**config.mk**
```make
export PLATFORM = asap7
export DESIGN_NAME = fb_scanout_arbiter_flat
export DESIGN_NICKNAME = d
export VERILOG_FILES = /design/src/rtl/fb_scanout_arbiter_pkg.sv /design/src/rtl/fb_scanout_arbiter_if.sv /design/src/rtl/fb_scanout_arbiter_lookahead.sv /design/src/rtl/fb_scanout_arbiter.sv /design/src/flat_wrapper.sv
export SDC_FILE = /design/constraint.sdc
export NUM_CORES = 1
export LEC_CHECK = 0
export ABC_CLOCK_PERIOD_IN_PS = 880
export BUFFER_PORTS_ARGS = -buffer_cell BUFx4_ASAP7_75t_R
export CAP_MARGIN = 10
export CORE_ASPECT_RATIO = 1.1
export CORE_MARGIN = 1
export CORE_UTILIZATION = 55
export CORNER = WC
export DETAILED_ROUTE_END_ITERATION = 8
export PLACE_DENSITY = 0.94
export RECOVER_POWER = 100
export SLEW_MARGIN = 20
export SYNTH_ARGS = -nofsm -noshare
export SYNTH_HDL_FRONTEND = slang
export SYNTH_SLANG_ARGS = --single-unit
```
**constraint.sdc**
```tcl
# times in ps, capacitances in fF
create_clock -name vgaclk -period 880 [get_ports vgaclk]
set_clock_uncertainty 5 [all_clocks]
set_input_delay 0 -clock vgaclk [delete_from_list [all_inputs] [get_ports vgaclk]]
set_output_delay 0 -clock vgaclk [all_outputs]
set_load 0.5 [all_outputs]
```
**src/rtl/fb_scanout_arbiter_pkg.sv**
```systemverilog
// ----------------------------------------------------------------------------
// fb_scanout_arbiter_pkg
//   Shared VGA timing constants, the 12-bit colour type and the clear-engine
//   state encoding used by the framebuffer scanout arbiter.
//   No ports.
// ----------------------------------------------------------------------------
package fb_scanout_arbiter_pkg;

    // 640x480 @ 60 Hz horizontal timing, in pixel clocks
    localparam int HPIXELS = 640;
    localparam int HFP     = 16;
    localparam int HSPULSE = 96;
    localparam int HBP     = 48;
    localparam int WIDTH   = HPIXELS + HFP + HSPULSE + HBP;   // 800

    // Vertical timing, in lines
    localparam int VPIXELS = 480;
    localparam int VFP     = 10;
    localparam int VSPULSE = 2;
    localparam int VBP     = 33;
    localparam int HEIGHT  = VPIXELS + VFP + VSPULSE + VBP;   // 525

    typedef struct packed {
        logic [3:0] r;
        logic [3:0] g;
        logic [3:0] b;
    } color12_t;

    typedef enum logic [1:0] {
        IDLE    = 2'd0,
        WAIT_VB = 2'd1,
        CLEAR   = 2'd2
    } clr_state_t;

endpackage

```
**src/rtl/fb_scanout_arbiter_if.sv**
```systemverilog
// ----------------------------------------------------------------------------
// fb_scanout_arbiter_if
//   Bundles every non-clock signal of the scanout arbiter.
//   slave  : arbiter view (drives wr_ready, clear_busy, mem_*, pix_*, frame_start)
//   master : environment view (drives hc/vc, writer, clear request, mem_rdata)
//   hc_in/vc_in   vga counters            wr_*      writer valid/ready port
//   clear_*       clear engine control     mem_*     single RAM port
//   pix_*         colour to vga            frame_start  pulse at hc=0,vc=0
// ----------------------------------------------------------------------------
interface fb_scanout_arbiter_if #(
    parameter int ADDR_W = 15
);
    logic [9:0]        hc_in;
    logic [9:0]        vc_in;
    logic              wr_valid;
    logic [ADDR_W-1:0] wr_addr;
    logic [11:0]       wr_data;
    logic              wr_ready;
    logic              clear_req;
    logic [11:0]       clear_col;
    logic              clear_busy;
    logic              mem_en;
    logic              mem_we;
    logic [ADDR_W-1:0] mem_addr;
    logic [11:0]       mem_wdata;
    logic [11:0]       mem_rdata;
    logic [3:0]        pix_red;
    logic [3:0]        pix_green;
    logic [3:0]        pix_blue;
    logic              frame_start;

    modport slave (
        input  hc_in, vc_in, wr_valid, wr_addr, wr_data, clear_req, clear_col, mem_rdata,
        output wr_ready, clear_busy, mem_en, mem_we, mem_addr, mem_wdata,
               pix_red, pix_green, pix_blue, frame_start
    );

    modport master (
        output hc_in, vc_in, wr_valid, wr_addr, wr_data, clear_req, clear_col, mem_rdata,
        input  wr_ready, clear_busy, mem_en, mem_we, mem_addr, mem_wdata,
               pix_red, pix_green, pix_blue, frame_start
    );
endinterface

```
**src/rtl/fb_scanout_arbiter_lookahead.sv**
```systemverilog
// ----------------------------------------------------------------------------
// fb_scanout_arbiter_lookahead
//   Combinational position two pixel clocks ahead of the vga counters, with
//   line and frame wrap, plus a flag for "inside the visible 640x480 area".
//   i_hc, i_vc   current vga counters
//   o_hla, o_vla lookahead counters
//   o_visible    lookahead position is visible
// ----------------------------------------------------------------------------
module fb_scanout_arbiter_lookahead
    import fb_scanout_arbiter_pkg::*;
(
    input  logic [9:0] i_hc,
    input  logic [9:0] i_vc,
    output logic [9:0] o_hla,
    output logic [9:0] o_vla,
    output logic       o_visible
);

    logic [10:0] w_hsum;

    always_comb begin
        w_hsum = {1'b0, i_hc} + 11'd2;
        o_hla  = w_hsum[9:0];
        o_vla  = i_vc;
        if (w_hsum >= 11'(WIDTH)) begin
            o_hla = 10'(w_hsum - 11'(WIDTH));
            o_vla = (i_vc == 10'(HEIGHT - 1)) ? '0 : i_vc + 10'd1;
        end
        o_visible = (o_hla < 10'(HPIXELS)) && (o_vla < 10'(VPIXELS));
    end

endmodule

```
**src/rtl/fb_scanout_arbiter.sv**
```systemverilog
// ----------------------------------------------------------------------------
// fb_scanout_arbiter
//   Owns the single port of the synchronous framebuffer RAM. Scanout reads,
//   issued two clocks ahead of the vga counters, always win; remaining free
//   cycles go to the clear engine (when clearing) or to the graphics writer.
//   A read strobe's data is captured into the pixel register one clock later,
//   so the colour for screen pixel (x,y) is presented while hc=x, vc=y.
//   vgaclk   pixel clock            rst  asynchronous, active-high reset
//   bus      fb_scanout_arbiter_if slave modport (writer, clear, RAM, pixel)
// ----------------------------------------------------------------------------
module fb_scanout_arbiter
    import fb_scanout_arbiter_pkg::*;
#(
    parameter int FB_W   = 160,
    parameter int FB_H   = 120,
    parameter int SCALE  = 4,
    parameter int ADDR_W = 15
) (
    input  logic                 vgaclk,
    input  logic                 rst,
    fb_scanout_arbiter_if.slave  bus
);

    localparam int FB_N = FB_W * FB_H;

    logic [9:0]        w_hla;
    logic [9:0]        w_vla;
    logic              w_visible;
    logic              w_scan;
    logic [ADDR_W-1:0] w_scan_addr;
    logic              w_clr_write;
    logic              w_latch_col;

    clr_state_t        r_state;
    clr_state_t        w_next;
    logic [ADDR_W-1:0] r_ptr;
    logic [ADDR_W-1:0] w_ptr_next;
    color12_t          r_clr_col;
    logic              r_busy;
    logic              r_slot_d;
    logic [11:0]       r_pix;

    fb_scanout_arbiter_lookahead u_lookahead (
        .i_hc      (bus.hc_in),
        .i_vc      (bus.vc_in),
        .o_hla     (w_hla),
        .o_vla     (w_vla),
        .o_visible (w_visible)
    );

    // One read per framebuffer pixel: only the first screen column of each
    // SCALE-wide group fetches.
    assign w_scan      = w_visible && ((int'(w_hla) % SCALE) == 0);
    assign w_scan_addr = ADDR_W'((int'(w_vla) / SCALE) * FB_W + int'(w_hla) / SCALE);

    // RAM port mux. Held idle while rst is high so every output reads 0
    // the moment reset is applied, not only after the next edge.
    always_comb begin
        bus.mem_en    = 1'b0;
        bus.mem_we    = 1'b0;
        bus.mem_addr  = '0;
        bus.mem_wdata = '0;
        bus.wr_ready  = 1'b0;
        w_clr_write   = 1'b0;
        if (rst) begin
            bus.mem_en = 1'b0;
        end else if (w_scan) begin
            bus.mem_en   = 1'b1;
            bus.mem_addr = w_scan_addr;
        end else if (r_state == CLEAR) begin
            bus.mem_en    = 1'b1;
            bus.mem_we    = 1'b1;
            bus.mem_addr  = r_ptr;
            bus.mem_wdata = r_clr_col;
            w_clr_write   = 1'b1;
        end else begin
            bus.wr_ready = 1'b1;
            if (bus.wr_valid) begin
                bus.mem_en    = 1'b1;
                bus.mem_we    = 1'b1;
                bus.mem_addr  = bus.wr_addr;
                bus.mem_wdata = bus.wr_data;
            end
        end
    end

    // Clear engine next-state
    always_comb begin
        w_next      = r_state;
        w_ptr_next  = r_ptr;
        w_latch_col = 1'b0;
        case (r_state)
            IDLE: begin
                if (bus.clear_req) begin
                    w_next      = WAIT_VB;
                    w_latch_col = 1'b1;
                end
            end
            WAIT_VB: begin
                if (bus.vc_in >= 10'(VPIXELS)) begin
                    w_next     = CLEAR;
                    w_ptr_next = '0;
                end
            end
            CLEAR: begin
                if (w_clr_write) begin
                    if (r_ptr == ADDR_W'(FB_N - 1)) begin
                        w_next     = IDLE;
                        w_ptr_next = '0;
                    end else begin
                        w_ptr_next = r_ptr + 1'b1;
                    end
                end
            end
            default: w_next = IDLE;
        endcase
    end

    always_ff @(posedge vgaclk or posedge rst) begin
        if (rst) begin
            r_state   <= IDLE;
            r_ptr     <= '0;
            r_clr_col <= '0;
            r_busy    <= 1'b0;
            r_slot_d  <= 1'b0;
            r_pix     <= '0;
        end else begin
            r_state  <= w_next;
            r_ptr    <= w_ptr_next;
            // busy follows next state so it lines up with r_state
            r_busy   <= (w_next != IDLE);
            r_slot_d <= w_scan;
            if (w_latch_col) begin
                r_clr_col <= color12_t'(bus.clear_col);
            end
            if (r_slot_d) begin
                r_pix <= bus.mem_rdata;
            end
        end
    end

    assign bus.clear_busy  = r_busy;
    assign bus.pix_red     = r_pix[11:8];
    assign bus.pix_green   = r_pix[7:4];
    assign bus.pix_blue    = r_pix[3:0];
    assign bus.frame_start = !rst && (bus.hc_in == '0) && (bus.vc_in == '0);

endmodule

```
**src/flat_wrapper.sv**
```systemverilog
// flat-port wrapper written by rule: the top's interface ports become plain ports
module fb_scanout_arbiter_flat import fb_scanout_arbiter_pkg::*;
#(
    parameter int FB_W   = 160,
    parameter int FB_H   = 120,
    parameter int SCALE  = 4,
    parameter int ADDR_W = 15
)
  (vgaclk, rst, bus_hc_in, bus_vc_in, bus_wr_valid, bus_wr_addr, bus_wr_data, bus_clear_req, bus_clear_col, bus_mem_rdata, bus_wr_ready, bus_clear_busy, bus_mem_en, bus_mem_we, bus_mem_addr, bus_mem_wdata, bus_pix_red, bus_pix_green, bus_pix_blue, bus_frame_start);
  fb_scanout_arbiter_if #(.ADDR_W(ADDR_W)) bus_i ();
  input  logic vgaclk;
  input  logic rst;
  input wire logic [$bits(bus_i.hc_in)-1:0] bus_hc_in;
  input wire logic [$bits(bus_i.vc_in)-1:0] bus_vc_in;
  input wire logic [$bits(bus_i.wr_valid)-1:0] bus_wr_valid;
  input wire logic [$bits(bus_i.wr_addr)-1:0] bus_wr_addr;
  input wire logic [$bits(bus_i.wr_data)-1:0] bus_wr_data;
  input wire logic [$bits(bus_i.clear_req)-1:0] bus_clear_req;
  input wire logic [$bits(bus_i.clear_col)-1:0] bus_clear_col;
  input wire logic [$bits(bus_i.mem_rdata)-1:0] bus_mem_rdata;
  output wire logic [$bits(bus_i.wr_ready)-1:0] bus_wr_ready;
  output wire logic [$bits(bus_i.clear_busy)-1:0] bus_clear_busy;
  output wire logic [$bits(bus_i.mem_en)-1:0] bus_mem_en;
  output wire logic [$bits(bus_i.mem_we)-1:0] bus_mem_we;
  output wire logic [$bits(bus_i.mem_addr)-1:0] bus_mem_addr;
  output wire logic [$bits(bus_i.mem_wdata)-1:0] bus_mem_wdata;
  output wire logic [$bits(bus_i.pix_red)-1:0] bus_pix_red;
  output wire logic [$bits(bus_i.pix_green)-1:0] bus_pix_green;
  output wire logic [$bits(bus_i.pix_blue)-1:0] bus_pix_blue;
  output wire logic [$bits(bus_i.frame_start)-1:0] bus_frame_start;
  assign bus_i.hc_in = bus_hc_in;
  assign bus_i.vc_in = bus_vc_in;
  assign bus_i.wr_valid = bus_wr_valid;
  assign bus_i.wr_addr = bus_wr_addr;
  assign bus_i.wr_data = bus_wr_data;
  assign bus_i.clear_req = bus_clear_req;
  assign bus_i.clear_col = bus_clear_col;
  assign bus_i.mem_rdata = bus_mem_rdata;
  assign bus_wr_ready = bus_i.wr_ready;
  assign bus_clear_busy = bus_i.clear_busy;
  assign bus_mem_en = bus_i.mem_en;
  assign bus_mem_we = bus_i.mem_we;
  assign bus_mem_addr = bus_i.mem_addr;
  assign bus_mem_wdata = bus_i.mem_wdata;
  assign bus_pix_red = bus_i.pix_red;
  assign bus_pix_green = bus_i.pix_green;
  assign bus_pix_blue = bus_i.pix_blue;
  assign bus_frame_start = bus_i.frame_start;
  fb_scanout_arbiter #(.FB_W(FB_W), .FB_H(FB_H), .SCALE(SCALE), .ADDR_W(ADDR_W)) u_core (.vgaclk(vgaclk), .rst(rst), .bus(bus_i));
endmodule
```
Word level (Yosys, flattened, before mapping)
Cells that the tools add are included.

Flip-flop bits (word level): 43. Output and inout bits: 44.

Reduce and logical (&&, ||, !) cells: 12. Multiplexer cells: 34. Eq/ne operators: 6. Multiply operators: 1. Magnitude comparators: 4. Add/sub/neg operators: 5.

Operator list (count): $mux 15 (7); $mux 12 (4); $logic_not 32->1 (1); $mux 10 (3); $pmux 15 s2 (1); $logic_not 10->1 (2); $add 15x1->15 const B (1); $add 15x9->15 (1); $eq 15x15->1 const B (1); $mux 1 (14); $add 10x2->11 const B (1); $ge 11x10->1 const B (1); $add 10x1->10 const B (1); $eq 10x10->1 const B (1); $ge 10x9->1 const B (1); $lt 10x10->1 const B (1); $lt 10x9->1 const B (1); $mul 8x3->10 const B (1); $sub 10x10->10 const B (1); $mux 2 (4); $pmux 2 s3 (1); $logic_and 1x1->1 (4); $ne 2x1->1 const B (2); $reduce_bool 2->1 (2); 5 further kinds (5).

Logic depth before layout (Yosys ltp)
Gate-level depths: netlist of the first run.

Depth in word-level cells: 11. Mapped depth: 17. Mapped depth without buffers: 15.

Hierarchy
Synthesis of the first run repeated with hierarchy kept, for this count alone.

Cell total of the unflattened synthesis: 512. Area, all modules: 61.061 um^2.

By module, submodules not included: fb_scanout_arbiter (cells each 420, area an instance 51.278 um^2, seq. area each 16.300 um^2, instances 1); fb_scanout_arbiter_lookahead (cells each 92, area an instance 9.783 um^2, seq. area each 0.000 um^2, instances 1).

Least setup slack after synthesis of the first run
OpenSTA, ideal clock, no wires.

Path type: input -> output. Start: input bus_hc_in[4]. End: output bus_mem_addr[13]. Cell stages on the path: 14. Data required time: 875.0 ps. Data arrival time: 734.1 ps. Slack: 140.9 ps. Cell sequence: AND4x1 > BUFx6f > OA21x2 > BUFx6f > AND4x2 > XNOR2x2 > INVx1 > FAx1 > OA211x2 > AO22x1 > OR5x1 > NOR2x1 > XOR2x2 > AO222x2.

Longest elaborated chain between the ends: 8.

Ends and longest elaborated chain: start: declaration (line flat_wrapper.sv:13) `input wire logic [$bits(bus_i.hc_in)-1:0] bus_hc_in;`; $add 10x2->11 (*) (line fb_scanout_arbiter_lookahead.sv:22) `w_hsum = {1'b0, i_hc} + 11'd2;`; branches (longest 5 deep; another with $add 15x9->15); $mux 15 (*) (line fb_scanout_arbiter.sv:67) `end else if (w_scan) begin`; $mux 15 (*) (line fb_scanout_arbiter.sv:65) `if (rst) begin`; end: declaration (line flat_wrapper.sv:25) `output wire logic [$bits(bus_i.mem_addr)-1:0] bus_mem_addr;`.

Every way passes the cells marked *.

Final worst setup path of the first run
Start: input bus_hc_in[7]. End: output bus_mem_addr[13].

Same word-level chain as after synthesis.

==> results of run 1 <==
==> worst max-delay path by stage <==
stage	startpoint	endpoint	slack, ps	cells after the start
2_1_floorplan	bus_hc_in[4]	bus_mem_addr[13]	141	14
6_report	bus_hc_in[7]	bus_mem_addr[13]	48	16
5_1_grt	bus_hc_in[7]	bus_mem_addr[13]	12	16
4_1_cts	bus_hc_in[7]	bus_mem_addr[13]	61	16
3_3_place_gp	bus_hc_in[7]	bus_mem_addr[13]	78	16
3_5_place_dp	bus_hc_in[7]	bus_mem_addr[13]	63	16
==> kinds of logic after synthesis <==
group,Yosys count,synth area share [%]
simple gates,165,25.8
compound gates,145,28.0
fa+ha+maj,6,1.77
xor+xnor,23,6.14
flops,43,26.7
buf+inv,110,11.6
other cells,1,0.0717
==> flip-flops by register name, indices dropped and copies added (netlist names) <==
name                   cells
u_core.r_pix              12
u_core.r_clr_col          12
u_core.r_state             2
u_core.r_slot_d            1
u_core.bus.clear_busy      1
u_core.r_ptr              15
==> layer usage <==
metal | vias up | routed length (um)
M1 | 2025 | -
M2 | 2881 | 425
M3 | 418 | 785
M4 | 95 | 156
M5 | 2 | 76
M6 | 0 | 0
M7 | - | 0
==> tightest hold or removal path, stage by stage <==
cell    delay, ps
BUFx2          23
BUFx4          37
BUFx2          28
OA21x2         34
==> power by group <==
group / internal [W] / switching, W / leakage (nW)
clock network: 0.0000121 / 0.0000159 / 14.7
logic: 0.0000642 / 0.0000385 / 742
registers: 0.0000626 / 0.0000153 / 105
==> metrics by stage <==
step	util [%]	worst slack [ps]	std cells	hold slack (ps)
floorplan	-	141	535	8.90
global placement	68.0	77.8	690	35.0
detailed placement	68.0	62.8	690	35.1
CTS	72.4	61.0	751	4.96
global route	72.4	11.5	753	2.50
finish	72.4	47.8	753	4.78
==> synthesized netlist by cell type (all sizes together), types with 4 or more instances <==
master	instances	share of area (%)
DFFASRHQN	43	27
OR3	24	3.4
OA21	44	7.4
OR4	14	2.4
NAND2	46	6.7
OAI21	11	2.1
AND3	16	2.3
FA	4	1.3
INV	61	4.4
AND4	11	2.0
AO32	16	3.1
AO21	30	4.3
AND5	4	1.1
OR2	11	1.7
OA211	11	2.1
NOR2	19	3.0
XOR2	7	1.8
BUF	49	7.1
AND2	16	2.4
XNOR2	16	4.3
AO222	10	2.9
AOI22	4	0.96
==> final cells by class <==
class	count	area, um^2	share of cell area, %
clock inverters	2	0.190	0.243
repair buffers	179	16.5	21.1
inverters	61	2.68	3.43
well taps	80	2.33	2.99
flip-flops and latches	43	16.3	20.9
tie cells	43	1.88	2.41
multi-input cells	339	37.6	48.1
clock buffers	6	0.685	0.877
==> timing repair <==
item / in CTS / in global routing
setup endpoints to repair: 0 / 0
hold buffers: 53 / 0
endpoints found under the hold margin: 35 / 0
==> results, run 1 <==
- The run finished with clean final reports.
- The core region is about 110 um^2.
- Timing would allow up to roughly 1200 MHz.
- The setup path with the least slack is of type input pin to primary output.
- The kind of start point of the critical path is an input pin.
- The maximum number of pins on one net before global-route repair is 40.
- In this run, the number of DRC markers left after iteration 0 of detailed routing was 95.
- In the synthesized netlist the dominant register cell turns out to be DFFASRHQNx1.
- The delay of the slowest cell on the worst path is 90 ps.
- The die outline area is around 160 um^2.
- The sequential cell area fraction in the yosys report is about a quarter.
- For flop-to-flop paths, the worst setup slack is 183 ps.
- Counting every sink on the clock net gives 43.
- Global routing finished with a remaining overflow of 0.
- STA classifies the critical path endpoint as a primary output.
- The growth of design area from synthesis to finish is 28.0%.
- Traced cell by cell, the critical path runs through BUFx4, OR3x1, OAI21x1, AOI22x1, NAND2x1, NAND2x1, FAx1, INVx1, OR4x1, OA21x2, AO22x1, OR5x1, NOR2x1, XOR2x2, AO222x2, BUFx4.
- In this run the remaining antenna-violating nets after routing total 0.
- The library cell contributing the largest single delay on the critical path is OR5x1.
- In the synthesized netlist the async set-or-reset flop fraction comes to 100%.
- The worst register-to-register path begins at u_core.r_ptr[0]$_DFFE_PP0P_.
- The synthesized netlist occupies a cell area of 61.0 um^2.
- The netlist uses 50 different library cells.
- After routing the design area is between 70 and 80 um^2.
- The final count of pins violating max slew is 0.
- Dividing the detail-routed wire length by the instance count gives between 1.5 and 2 um.
- For this design the top-level I/O count stands at roughly 120.
- Measured in cells, the most critical reg-to-reg path has a length of 10.
- In this run the number of H-tree levels came out at 2.
- The commonest non-fill, non-tap cell in the layout is BUFx4.
- The number of antenna cells inserted is 0.
- The global-route wire length before repair is 2.33 mm.
- Setup repair after global routing left no endpoint under its margin.
- The most used routing layer is M3.
- The die height is 13.0 um.
- The M2 usage in global routing is 22.0%.
- The end of the worst register-to-register path is u_core.r_ptr[14]$_DFFE_PP0P_.
- The final layout contains routed wiring with a total length of about 1.4 mm.
- The number of global-route vias before repair is ~5000.
- Dividing the synthesized area by the synthesized cell count gives between 0.1 and 0.15 um^2.
- The launch point of the worst hold path is bus_mem_rdata[10].
- The number of buffer and inverter stages on the critical path is 3.
- In this run the worst path has a maximum fanout of 14.
- The number of synthesized register bits is 43.
- Once the clock tree was built, the setup fixing pass inserted 0 buffers.
- The hold violation total from the final report is 0.
- For this run, the number of Yosys warnings is 1.
- In this run the static leakage power is ~860 nW.
- In the layout the commonest cells are 123 x BUFx4, 61 x BUFx2, 60 x INVx1, 45 x NAND2x1, 44 x OA21x2.
- The cell depth of the worst hold path is 4.
- The post-route setup TNS is 0 ps.
- For the pin with the worst max-slew slack, the measured transition is 216 ps.
- After filler insertion, the fill cell instance count of the layout stands at 463.
- The detailed-routing iteration count for the pre-antenna-repair pass is 4.
- The share of layout cells above drive strength 1 is 47.5%.
- The initial utilization of the core area, before any placement, comes to 56.6%.
- The endpoint arrival time on the critical path is 827 ps.
- Across the VDD grid, the largest voltage drop is 1.21 mV.
- Max-cap violations in this run came to 0.
- The vias per cell is 7.20.
- The clock insertion delay at the later pin of the skew report is 84 ps.
- Global routing consumed, on the M3 layer, 25.9% of the routing resources.
- The weighted congestion reported at the end of routability-driven placement is slightly below 0.6.
- For this run, the total global-route usage over all layers was measured as 11.2%.
- The data required time of the worst path is 875 ps.
- The post-synthesis cell count is 493.
- The classification of the worst-slack hold path is input pin to register.
- The number of setup violations in the final report is 0.
- Summing over every cut layer, the via total after detailed routing is 5421.
- Gates resized during post-CTS repair numbered 0.
- The routed design could run at a clock period as short as 832 ps.
- The design draws 0.000209 W.
- The total number of nets in the final design is 751.
- The die width is about 12 um.
- The hold-critical path endpoint is u_core.r_pix[10]$_DFFE_PP0P_.
- Among cell families on the critical path, the largest total delay comes from simple AND/OR/NAND/NOR gates.
- The site row count is 40.
- The clock tree buffer depth is 2.
- The placed instance area is 73.3 um^2.
- The relative max-transition margin is 32.6%.
- The TritonCTS clock tree is done.
- After layout, the worst path uses 94.6% of the clock period.
- The number of DRC violations after detailed routing is 0.
- Dividing total power by cell area gives a power density of 2680 mW/mm^2.
- The clock slew seen by the registers of the worst setup and hold paths is 40 ps.
- After legalization and detailed placement, the total HPWL measured ~1.1 mm.
- In this run, CTS created clock tree buffers numbering 5.
- Global routing consumed, on the M4 layer, 2.25% of the routing resources.
- In this run the tool buffered the top-level ports with between 100 and 150 buffer cells.
- The root buffer selected by CTS is BUFx4.
(Power assumes the default switching activity.)
==> run 2, diff against run 1 <==
Settings changed: ABC_CLOCK_PERIOD_IN_PS 880 to 790, CORE_ASPECT_RATIO 1.1 to 1.25.
Clock period 880 ps to 790 ps, I/O delays scaled along.
==> run 2 against run 1 <==
- the flow now finishes with violations (max-slew violations)
- sequential share of layout area fell by 0.29 points
- combinational power rose by 13%
- cell count rose by 2.5%
- sequential cell count did not move
- clock power fell by 6%
- non-clock buffer count rose by 13
- largest cell class unchanged
==> results, run 2 (synthesis gave the netlist of run 1 again) <==
- Counting I/O delays and the setup requirement, the final critical path takes 772 ps.
- The M4 wire length is 148 um (was 156 um).
- The I/O pin count is 119 (unchanged).
- The clock network power share came to 11.4% (was 13.3%).
- The number of setup violations in the final report is 0 (unchanged).
- The number of flip-flops under the largest register name is 15 (unchanged).
- The routed length on M2 is 434 um (was 425 um).
- The number of cells traversed by the worst register-to-register path is 10 (unchanged).
- The total number of H-tree levels came to 2 (unchanged).
- The clock insertion delay at the later pin of the skew report is 82 ps (was 84 ps).
- The HPWL after detailed placement is 1.16 mm (was 1.13 mm).
- The final hold slack was 7.62 ps (was 4.78 ps).
- The register ranked first by flip-flop count is u_core.r_ptr (unchanged).
- The placeable core region came to 108 um^2 (about the same).
- The relative max-transition margin came to -13.8% (was 32.6%).
- The root buffer selected by CTS was BUFx4 (unchanged).
- The number of global-route vias before repair is 5156 (was 5015).
- The total number of nets in the final design was 765 (was 751).
- The sum of routed wire length over all layers is 1.49 mm (was 1.44 mm).
- The leakage component of the power was 879 nW (was 862 nW).
- The switching power as a share of total power came to 33.2% (was 33.3%).
- The kind of end point of the critical path is a primary output (unchanged).
- The detailed-routing iteration count for the pre-antenna-repair pass is 4 (unchanged).
- The kind of critical path is input pin to primary output (unchanged).
- The hold-critical path endpoint is u_core.r_clr_col[3]$_DFFE_PP0P_ (was u_core.r_pix[10]$_DFFE_PP0P_).
- The total global routing track utilization came to 11.2% (about the same).
- The combinational cell fraction of total power is 50.6% (was 49.4%).
- The reported max-cap violation count is 0 (unchanged).
- The weighted congestion reported at the end of routability-driven placement is 0.564 (was 0.581).
- The initial standard-cell utilization of the core is 56.3% (was 56.6%).
- The share of total power in sequential cells is 38.0% (was 37.3%).
- The number of sinks handled by clock tree synthesis is 43 (unchanged).
- The classification of the worst-slack hold path was input pin to register (unchanged).
- The die outline area is 157 um^2 (about the same).
- The final count of pins violating max slew is 31 (was 0).
- The design internal power is 0.000153 W (was 0.000139 W).
- Leading registers by flop count: u_core.r_ptr (15), u_core.r_clr_col (12), u_core.r_pix (12) (unchanged).
- The endpoint arrival time on the critical path is 767 ps (was 827 ps).
- The number of instances in the placed design was 704 (was 690).
- The site row count is 43 (was 40).
- After detailed routing, no signal wire sits above M5.
- The share of layout cells above drive strength 1 is 48.7% (was 47.5%).
- The commonest non-fill, non-tap cell in the layout is BUFx4 (unchanged).
- The setup slack of the most critical reg-to-reg path is 87 ps (was 183 ps).
- The beginning of the worst register-to-register path was u_core.r_ptr[0]$_DFFE_PP0P_ (unchanged).
- The remaining antenna violation count is 0 (unchanged).
- The kind of start point of the critical path was an input pin (unchanged).
- The growth of design area from synthesis to finish is 29.8% (was 28.0%).
- The transition time at the pin with the least slew margin came to 364 ps (was 216 ps).
- Commonest cells after routing, fill and taps aside: 123 x BUFx4, 72 x BUFx2, 60 x INVx1, 45 x NAND2x1, 44 x OA21x2 (was 123 x BUFx4, 61 x BUFx2, 60 x INVx1, 45 x NAND2x1, 44 x OA21x2).
- The checks that failed: max-slew violations.
- The overall overflow remaining after global route is 0 (unchanged).
- The clock tree buffer depth came to 2 (unchanged).
- The data required time of the worst path is 785 ps (was 875 ps).
- The count of buffers inserted at the top-level ports is 118 (unchanged).
- The die width is 11.4 um (was 12.0 um).
- The average detailed-routed wire length per instance was 1.93 um (was 1.92 um).
- The vias per cell is 6.97 (was 7.20).
- Outcome: finished, violations left (was complete, no violations).
- The launch point of the worst hold path is bus_clear_col[3] (was bus_mem_rdata[10]).
- The total via count after detailed routing is 5384 (was 5421).
- The M3 wirelength from detailed routing is 824 um (was 785 um).
- The number of cells in the finished layout apart from fillers came to 772 (was 753).
- The violation count after the first detailed-route iteration came to 161 (was 95).
- The cell depth of the worst hold path was 4 (unchanged).
- The maximum number of pins on one net before global-route repair came to 31 (was 40).
- The layout filler cell count is 490 (was 463).
- The TritonCTS buffer count came to 5 (unchanged).
- The global-route wire length before repair is 2.36 mm (was 2.33 mm).
- The hold violation total from the final report is 0 (unchanged).
- The end of the worst register-to-register path is u_core.r_ptr[14]$_DFFE_PP0P_ (unchanged).
- The die height came to 13.8 um (was 13.0 um).
- The switching power came to 0.0000761 W (was 0.0000697 W).
- The highest net fanout along the worst path is 10 (was 14).
- The maximum vdd drop is 1.10 mV (was 1.21 mV).
- The clock slew seen by the registers of the worst setup and hold paths is 36 ps (was 40 ps).
- For this run, the top clock speed supported by timing is 1300 MHz.
- The final critical-path share of the clock period is between 90% and 100%.
- The number of antenna cells inserted is 0 (unchanged).
- The number of DRC violations after detailed routing is 0 (unchanged).
- The TritonCTS clock tree is done (unchanged).
- The areal power density over the cells is 2900 mW/mm^2 (was 2680 mW/mm^2).
-- run 2: worst max path at each step --
stage | to | startpoint
3_5_place_dp | bus_mem_addr[13] | bus_vc_in[7]
3_3_place_gp | bus_mem_addr[13] | bus_vc_in[7]
5_1_grt | bus_mem_addr[13] | bus_vc_in[7]
6_report | bus_mem_addr[13] | bus_vc_in[7]
4_1_cts | bus_mem_addr[13] | bus_vc_in[7]
2_1_floorplan | bus_mem_addr[13] | bus_hc_in[4]
-- run 2: timing repair --
action	in CTS	in global routing
setup buffers	0	8
endpoints found under the setup margin	0	1
endpoints found under the hold margin	47	0
hold buffers	52	0
gates resized for setup	0	3
-- run 2: stage by stage --
stage                     utilization, %  setup WS [ps]  setup TNS (ps)  area (um^2)  total power [W]
final                               73.0           18.4               0         79.2         0.000230
after global placement              68.3           21.8               0         74.1         0.000197
after CTS                           72.4           5.17               0         78.5         0.000228
after global routing                73.0          -4.99           -4.99         79.2         0.000237
after detailed placement            68.3           6.34               0         74.1         0.000199
after floorplan                        -           50.9               0         62.9         0.000170
-- run 2: critical path, cell delays in order --
cell,delay [ps]
BUFx4,44
OR4x1,67
OR4x1,69
AOI22x1,40
AOI211x1,52
OR2x2,50
AND2x2,35
FAx1,31
INVx1,29
XNOR2x2,48
XNOR2x1,38
OR5x1,84
NOR2x1,29
XOR2x2,44
AO222x2,62
BUFx4,42
-- run 2: layer usage --
layer | global-route usage (%) | vias up
M7 | 0 | -
M2 | 21.3 | 2833
M5 | 4.04 | 0
M4 | 2.33 | 94
M3 | 26.0 | 405
M1 | - | 2052
M6 | 0 | 0
-- run 2: power by group through the flow --
stage	clock network [W]	logic (W)	registers, W
after floorplan	0	0.0000855	0.0000841
after global placement	0	0.000109	0.0000875
after detailed placement	0	0.000111	0.0000879
after CTS	0.0000260	0.000115	0.0000869
after global routing	0.0000276	0.000121	0.0000884
final	0.0000262	0.000116	0.0000872
-- run 2: area by class of cell --
type	count	area, um^2	share of cell area [%]
clock inverter	1	0.0729	0.0920
clock buffer	6	0.583	0.736
inverter	61	2.68	3.39
multi-input combinational	340	37.7	47.6
sequential	43	16.3	20.6
tie	43	1.88	2.37
timing repair buffer	192	17.5	22.1
tap	86	2.51	3.17
==> run 3, diff against run 2 <==
Settings changed: ABC_CLOCK_PERIOD_IN_PS 790 to 652, CORE_UTILIZATION 55 to 50, PLACE_DENSITY 0.94 to 0.9.
Clock period 790 ps to 652 ps, I/O delays scaled along.
==> run 3 against run 2 <==
- via count is 9.2% higher
- the flow finishes with violations (negative setup slack)
- clock power is 34% higher
- die area rose by 8.4%
- sequential power increased by 19%
- sequential share of layout area shrank 1.7 points
- global-route usage is 0.21 points higher
- utilization down 0.70 points
- sequential cell count unchanged
- cell count increased by 11%
- cell area rose by 9.0%
- wire length grew 14%
- clock-buffer cell count down 1
==> results, run 3 (synthesis gave the netlist of run 1 again) <==
- The launch point of the worst hold path is bus_clear_col[11] (was bus_clear_col[3]).
- The endpoint arrival time on the critical path is 720 ps (was 767 ps).
- The site row count is 45 (was 43).
- The placeable core region is 119 um^2 (was 108 um^2).
- The data required time of the worst path came to 647 ps (was 785 ps).
- The share of total power in sequential cells is 35.3% (was 38.0%).
- The total chip power came to 0.000295 W (was 0.000230 W).
- The total via count after detailed routing was 5882 (was 5384).
- Cell-by-cell listing of the critical path: BUFx12f, AND4x2, OA21x2, AND4x2, XNOR2x2, INVx2, FAx1, OA211x2, AO22x2, OR5x1, NOR2x1, XOR2x2, AO222x2, BUFx6f (was BUFx4, OR4x1, OR4x1, AOI22x1, AOI211x1, OR2x2, AND2x2, FAx1, INVx1, XNOR2x2, XNOR2x1, OR5x1, NOR2x1, XOR2x2, AO222x2, BUFx4).
- The HPWL after detailed placement is 1.24 mm (was 1.16 mm).
- The final count of pins violating max slew came to 0 (was 31).
- The hold-critical path endpoint is u_core.r_clr_col[11]$_DFFE_PP0P_ (was u_core.r_clr_col[3]$_DFFE_PP0P_).
- The average detailed-routed wire length per instance is 1.99 um (was 1.93 um).
- The vias per cell is 6.89 (was 6.97).
- The number of cells in the finished layout apart from fillers is 854 (was 772).
- The die height is 14.4 um (was 13.8 um).
- The reported max-cap violation count came to 0 (unchanged).
- The remaining antenna violation count came to 0 (unchanged).
- Commonest cells after routing, fill and taps aside: 141 x BUFx2, 107 x BUFx4, 57 x INVx1, 45 x NAND2x1, 44 x OA21x2 (was 123 x BUFx4, 72 x BUFx2, 60 x INVx1, 45 x NAND2x1, 44 x OA21x2).
- The initial standard-cell utilization of the core came to 51.1% (was 56.3%).
- The root buffer selected by CTS is BUFx4 (unchanged).
- The count of buffers inserted at the top-level ports is 118 (unchanged).
- Outcome: finished, violations left (unchanged).
- The global-route wire length before repair is 2.55 mm (was 2.36 mm).
- The clock network power share is 11.9% (was 11.4%).
- The switching power as a share of total power is 33.9% (was 33.2%).
- The growth of design area from synthesis to finish is 41.5% (was 29.8%).
- The layout filler cell count is 492 (was 490).
- The combined area of the multi-input logic cells was 37.7 um^2 (about the same).
- The number of DRC violations after detailed routing is 0 (unchanged).
- The clock slew seen by the registers of the worst setup and hold paths is 41 ps (was 36 ps).
- The TritonCTS clock tree is done (unchanged).
- The TritonCTS buffer count is 5 (unchanged).
- The number of global-route vias before repair is 5667 (was 5156).
- The setup slack after placement is -91.9 ps (was 6.34 ps).
- The I/O pin count was 119 (unchanged).
- Setup repair after global routing could not meet its margin everywhere.
- The cell family with the largest share of critical-path delay is compound AO/OA/AOI/OAI gates (was simple AND/OR/NAND/NOR gates).
- The delay of the slowest cell on the worst path is 93 ps (was 84 ps).
- Of the available clock period, the critical path in the final layout requires 111%.
- The register ranked first by flip-flop count is u_core.r_ptr (unchanged).
- The switching power was 0.000100 W (was 0.0000761 W).
- The areal power density over the cells is 3420 mW/mm^2 (was 2900 mW/mm^2).
- The number of cells traversed by the worst register-to-register path came to 10 (unchanged).
- The relative max-transition margin came to 45.6% (was -13.8%).
- The detailed-routing iteration count for the pre-antenna-repair pass is 6 (was 4).
- The die width is 11.9 um (was 11.4 um).
- The share of layout cells above drive strength 1 came to 54.7% (was 48.7%).
- Timing would allow up to 1380 MHz.
- The beginning of the worst register-to-register path was u_core.r_ptr[2]$_DFFE_PP0P_ (was u_core.r_ptr[0]$_DFFE_PP0P_).
- The maximum vdd drop came to 2.04 mV (was 1.10 mV).
- The commonest non-fill, non-tap cell in the layout is BUFx2 (was BUFx4).
- The kind of end point of the critical path is a primary output (unchanged).
- The kind of start point of the critical path is an input pin (unchanged).
- Leading registers by flop count: u_core.r_ptr (15), u_core.r_clr_col (12), u_core.r_pix (12) (unchanged).
- Counting I/O delays and the setup requirement, the final critical path takes slightly above 700 ps.
- The library cell contributing the largest single delay on the critical path is FAx1 (was OR5x1).
- The overall overflow remaining after global route is 0 (unchanged).
- The number of instances in the placed design was 781 (was 704).
- The total number of H-tree levels is 2 (unchanged).
- The highest net fanout along the worst path is 5 (was 10).
- The sequential cell area is 16.3 um^2 (unchanged).
- The hold violation total from the final report was 0 (unchanged).
- The setup slack of the most critical reg-to-reg path is 24 ps (was 87 ps).
- The weighted congestion reported at the end of routability-driven placement came to 0.607 (was 0.564).
- The number of buffer and inverter stages on the critical path is 3 (unchanged).
- Violations in the final reports: negative setup slack (was max-slew violations).
- The post-route setup TNS is -234 ps (was 0 ps).
- The total global routing track utilization came to 11.4% (was 11.2%).
- The cell depth of the worst hold path is 4 (unchanged).
- The maximum number of pins on one net before global-route repair is 29 (was 31).
- The number of setup violations in the final report is 5 (was 0).
- The die outline area was 171 um^2 (was 157 um^2).
- The clock tree buffer depth came to 2 (unchanged).
- The number of sinks handled by clock tree synthesis is 43 (unchanged).
- The design internal power is 0.000194 W (was 0.000153 W).
- The classification of the worst-slack hold path is input pin to register (unchanged).
- The clock insertion delay at the later pin of the skew report was 84 ps (was 82 ps).
- The sum of routed wire length over all layers is 1.70 mm (was 1.49 mm).
- The cell repeated most along the worst path is AND4x2.
- The transition time at the pin with the least slew margin came to 174 ps (was 364 ps).
- The setup slack of the critical path after layout was -73.0 ps (was 18.4 ps).
- The combinational cell fraction of total power is 52.8% (was 50.6%).
- The total number of nets in the final design was 842 (was 765).
- The violation count after the first detailed-route iteration was 193 (was 161).
- The number of antenna cells inserted is 0 (unchanged).
- The end of the worst register-to-register path is u_core.r_ptr[14]$_DFFE_PP0P_ (unchanged).
- The kind of critical path is input pin to primary output (unchanged).
- The number of flip-flops under the largest register name is 15 (unchanged).
- The leakage component of the power was 1000 nW (was 879 nW).
run 3: cell types whose count changed in the layout (fill, tap and decap cells not counted), sizes merged:
cell | previous run | this run
INV | 62 | 63
BUF | 198 | 275
CKINVDC | 0 | 1
OAI21 | 12 | 11
run 3: final cells by class:
type,count,share of cell area [%]
Multi-Input combinational cell,339,43.7
Timing Repair Buffer,270,27.9
Sequential cell,43,18.9
Inverter,61,3.16
Tap cell,90,3.04
Tie cell,43,2.18
Clock buffer,5,0.591
Clock inverter,3,0.557
run 3: worst min-delay path, delay by kind of cell:
family                 cells  cell delay, ps
buffers and inverters      3              88
AOI/OAI and AO/OA          1              35
run 3: worst max path at each step:
stage                             to  depth (start not counted)  slack, ps         start
global route        bus_mem_addr[13]                         17        -86  bus_hc_in[2]
global placement    bus_mem_addr[13]                         17        -80  bus_hc_in[6]
detailed placement  bus_mem_addr[13]                         17        -92  bus_hc_in[6]
floorplan           bus_mem_addr[13]                         14        -66  bus_hc_in[4]
finish              bus_mem_addr[13]                         14        -73  bus_hc_in[2]
CTS                 bus_mem_addr[13]                         15        -65  bus_hc_in[5]
run 3: per-layer routing:
metal / global-route usage, % / routed length (um) / up-vias
M2: 20.6 / 457 / 3120
M7: 0 / 0 / -
M1: - / - / 2208
M5: 5.07 / 107 / 0
M4: 2.26 / 164 / 114
M3: 26.6 / 970 / 440
M6: 0 / 0 / 0
run 3: power by group through the flow:
stage                     clock network (W)  registers (W)  logic (W)
after floorplan                           0       0.000102   0.000103
after global placement                    0       0.000104   0.000142
after detailed placement                  0       0.000105   0.000144
after CTS                         0.0000347       0.000103   0.000153
after global routing              0.0000367       0.000105   0.000162
final                             0.0000351       0.000104   0.000156
run 3: metrics by stage:
step | instance area [um^2] | utilization (%) | hold slack [ps]
after global placement | 79.7 | 66.7 | 47.2
final | 86.4 | 72.3 | 3.19
after CTS | 85.8 | 71.9 | 1.62
after global routing | 86.4 | 72.3 | 0.610
after floorplan | 62.9 | - | 8.90
after detailed placement | 79.7 | 66.7 | 47.2
run 3: timing repair:
action                                 4_1_cts  5_1_grt
hold buffers                                51        0
endpoints found under the hold margin       46        0
cloned                                       0        0
setup buffers                                9        5
pin swaps                                   30       13
setup endpoints to repair                    5        5
gates resized for setup                     32        5
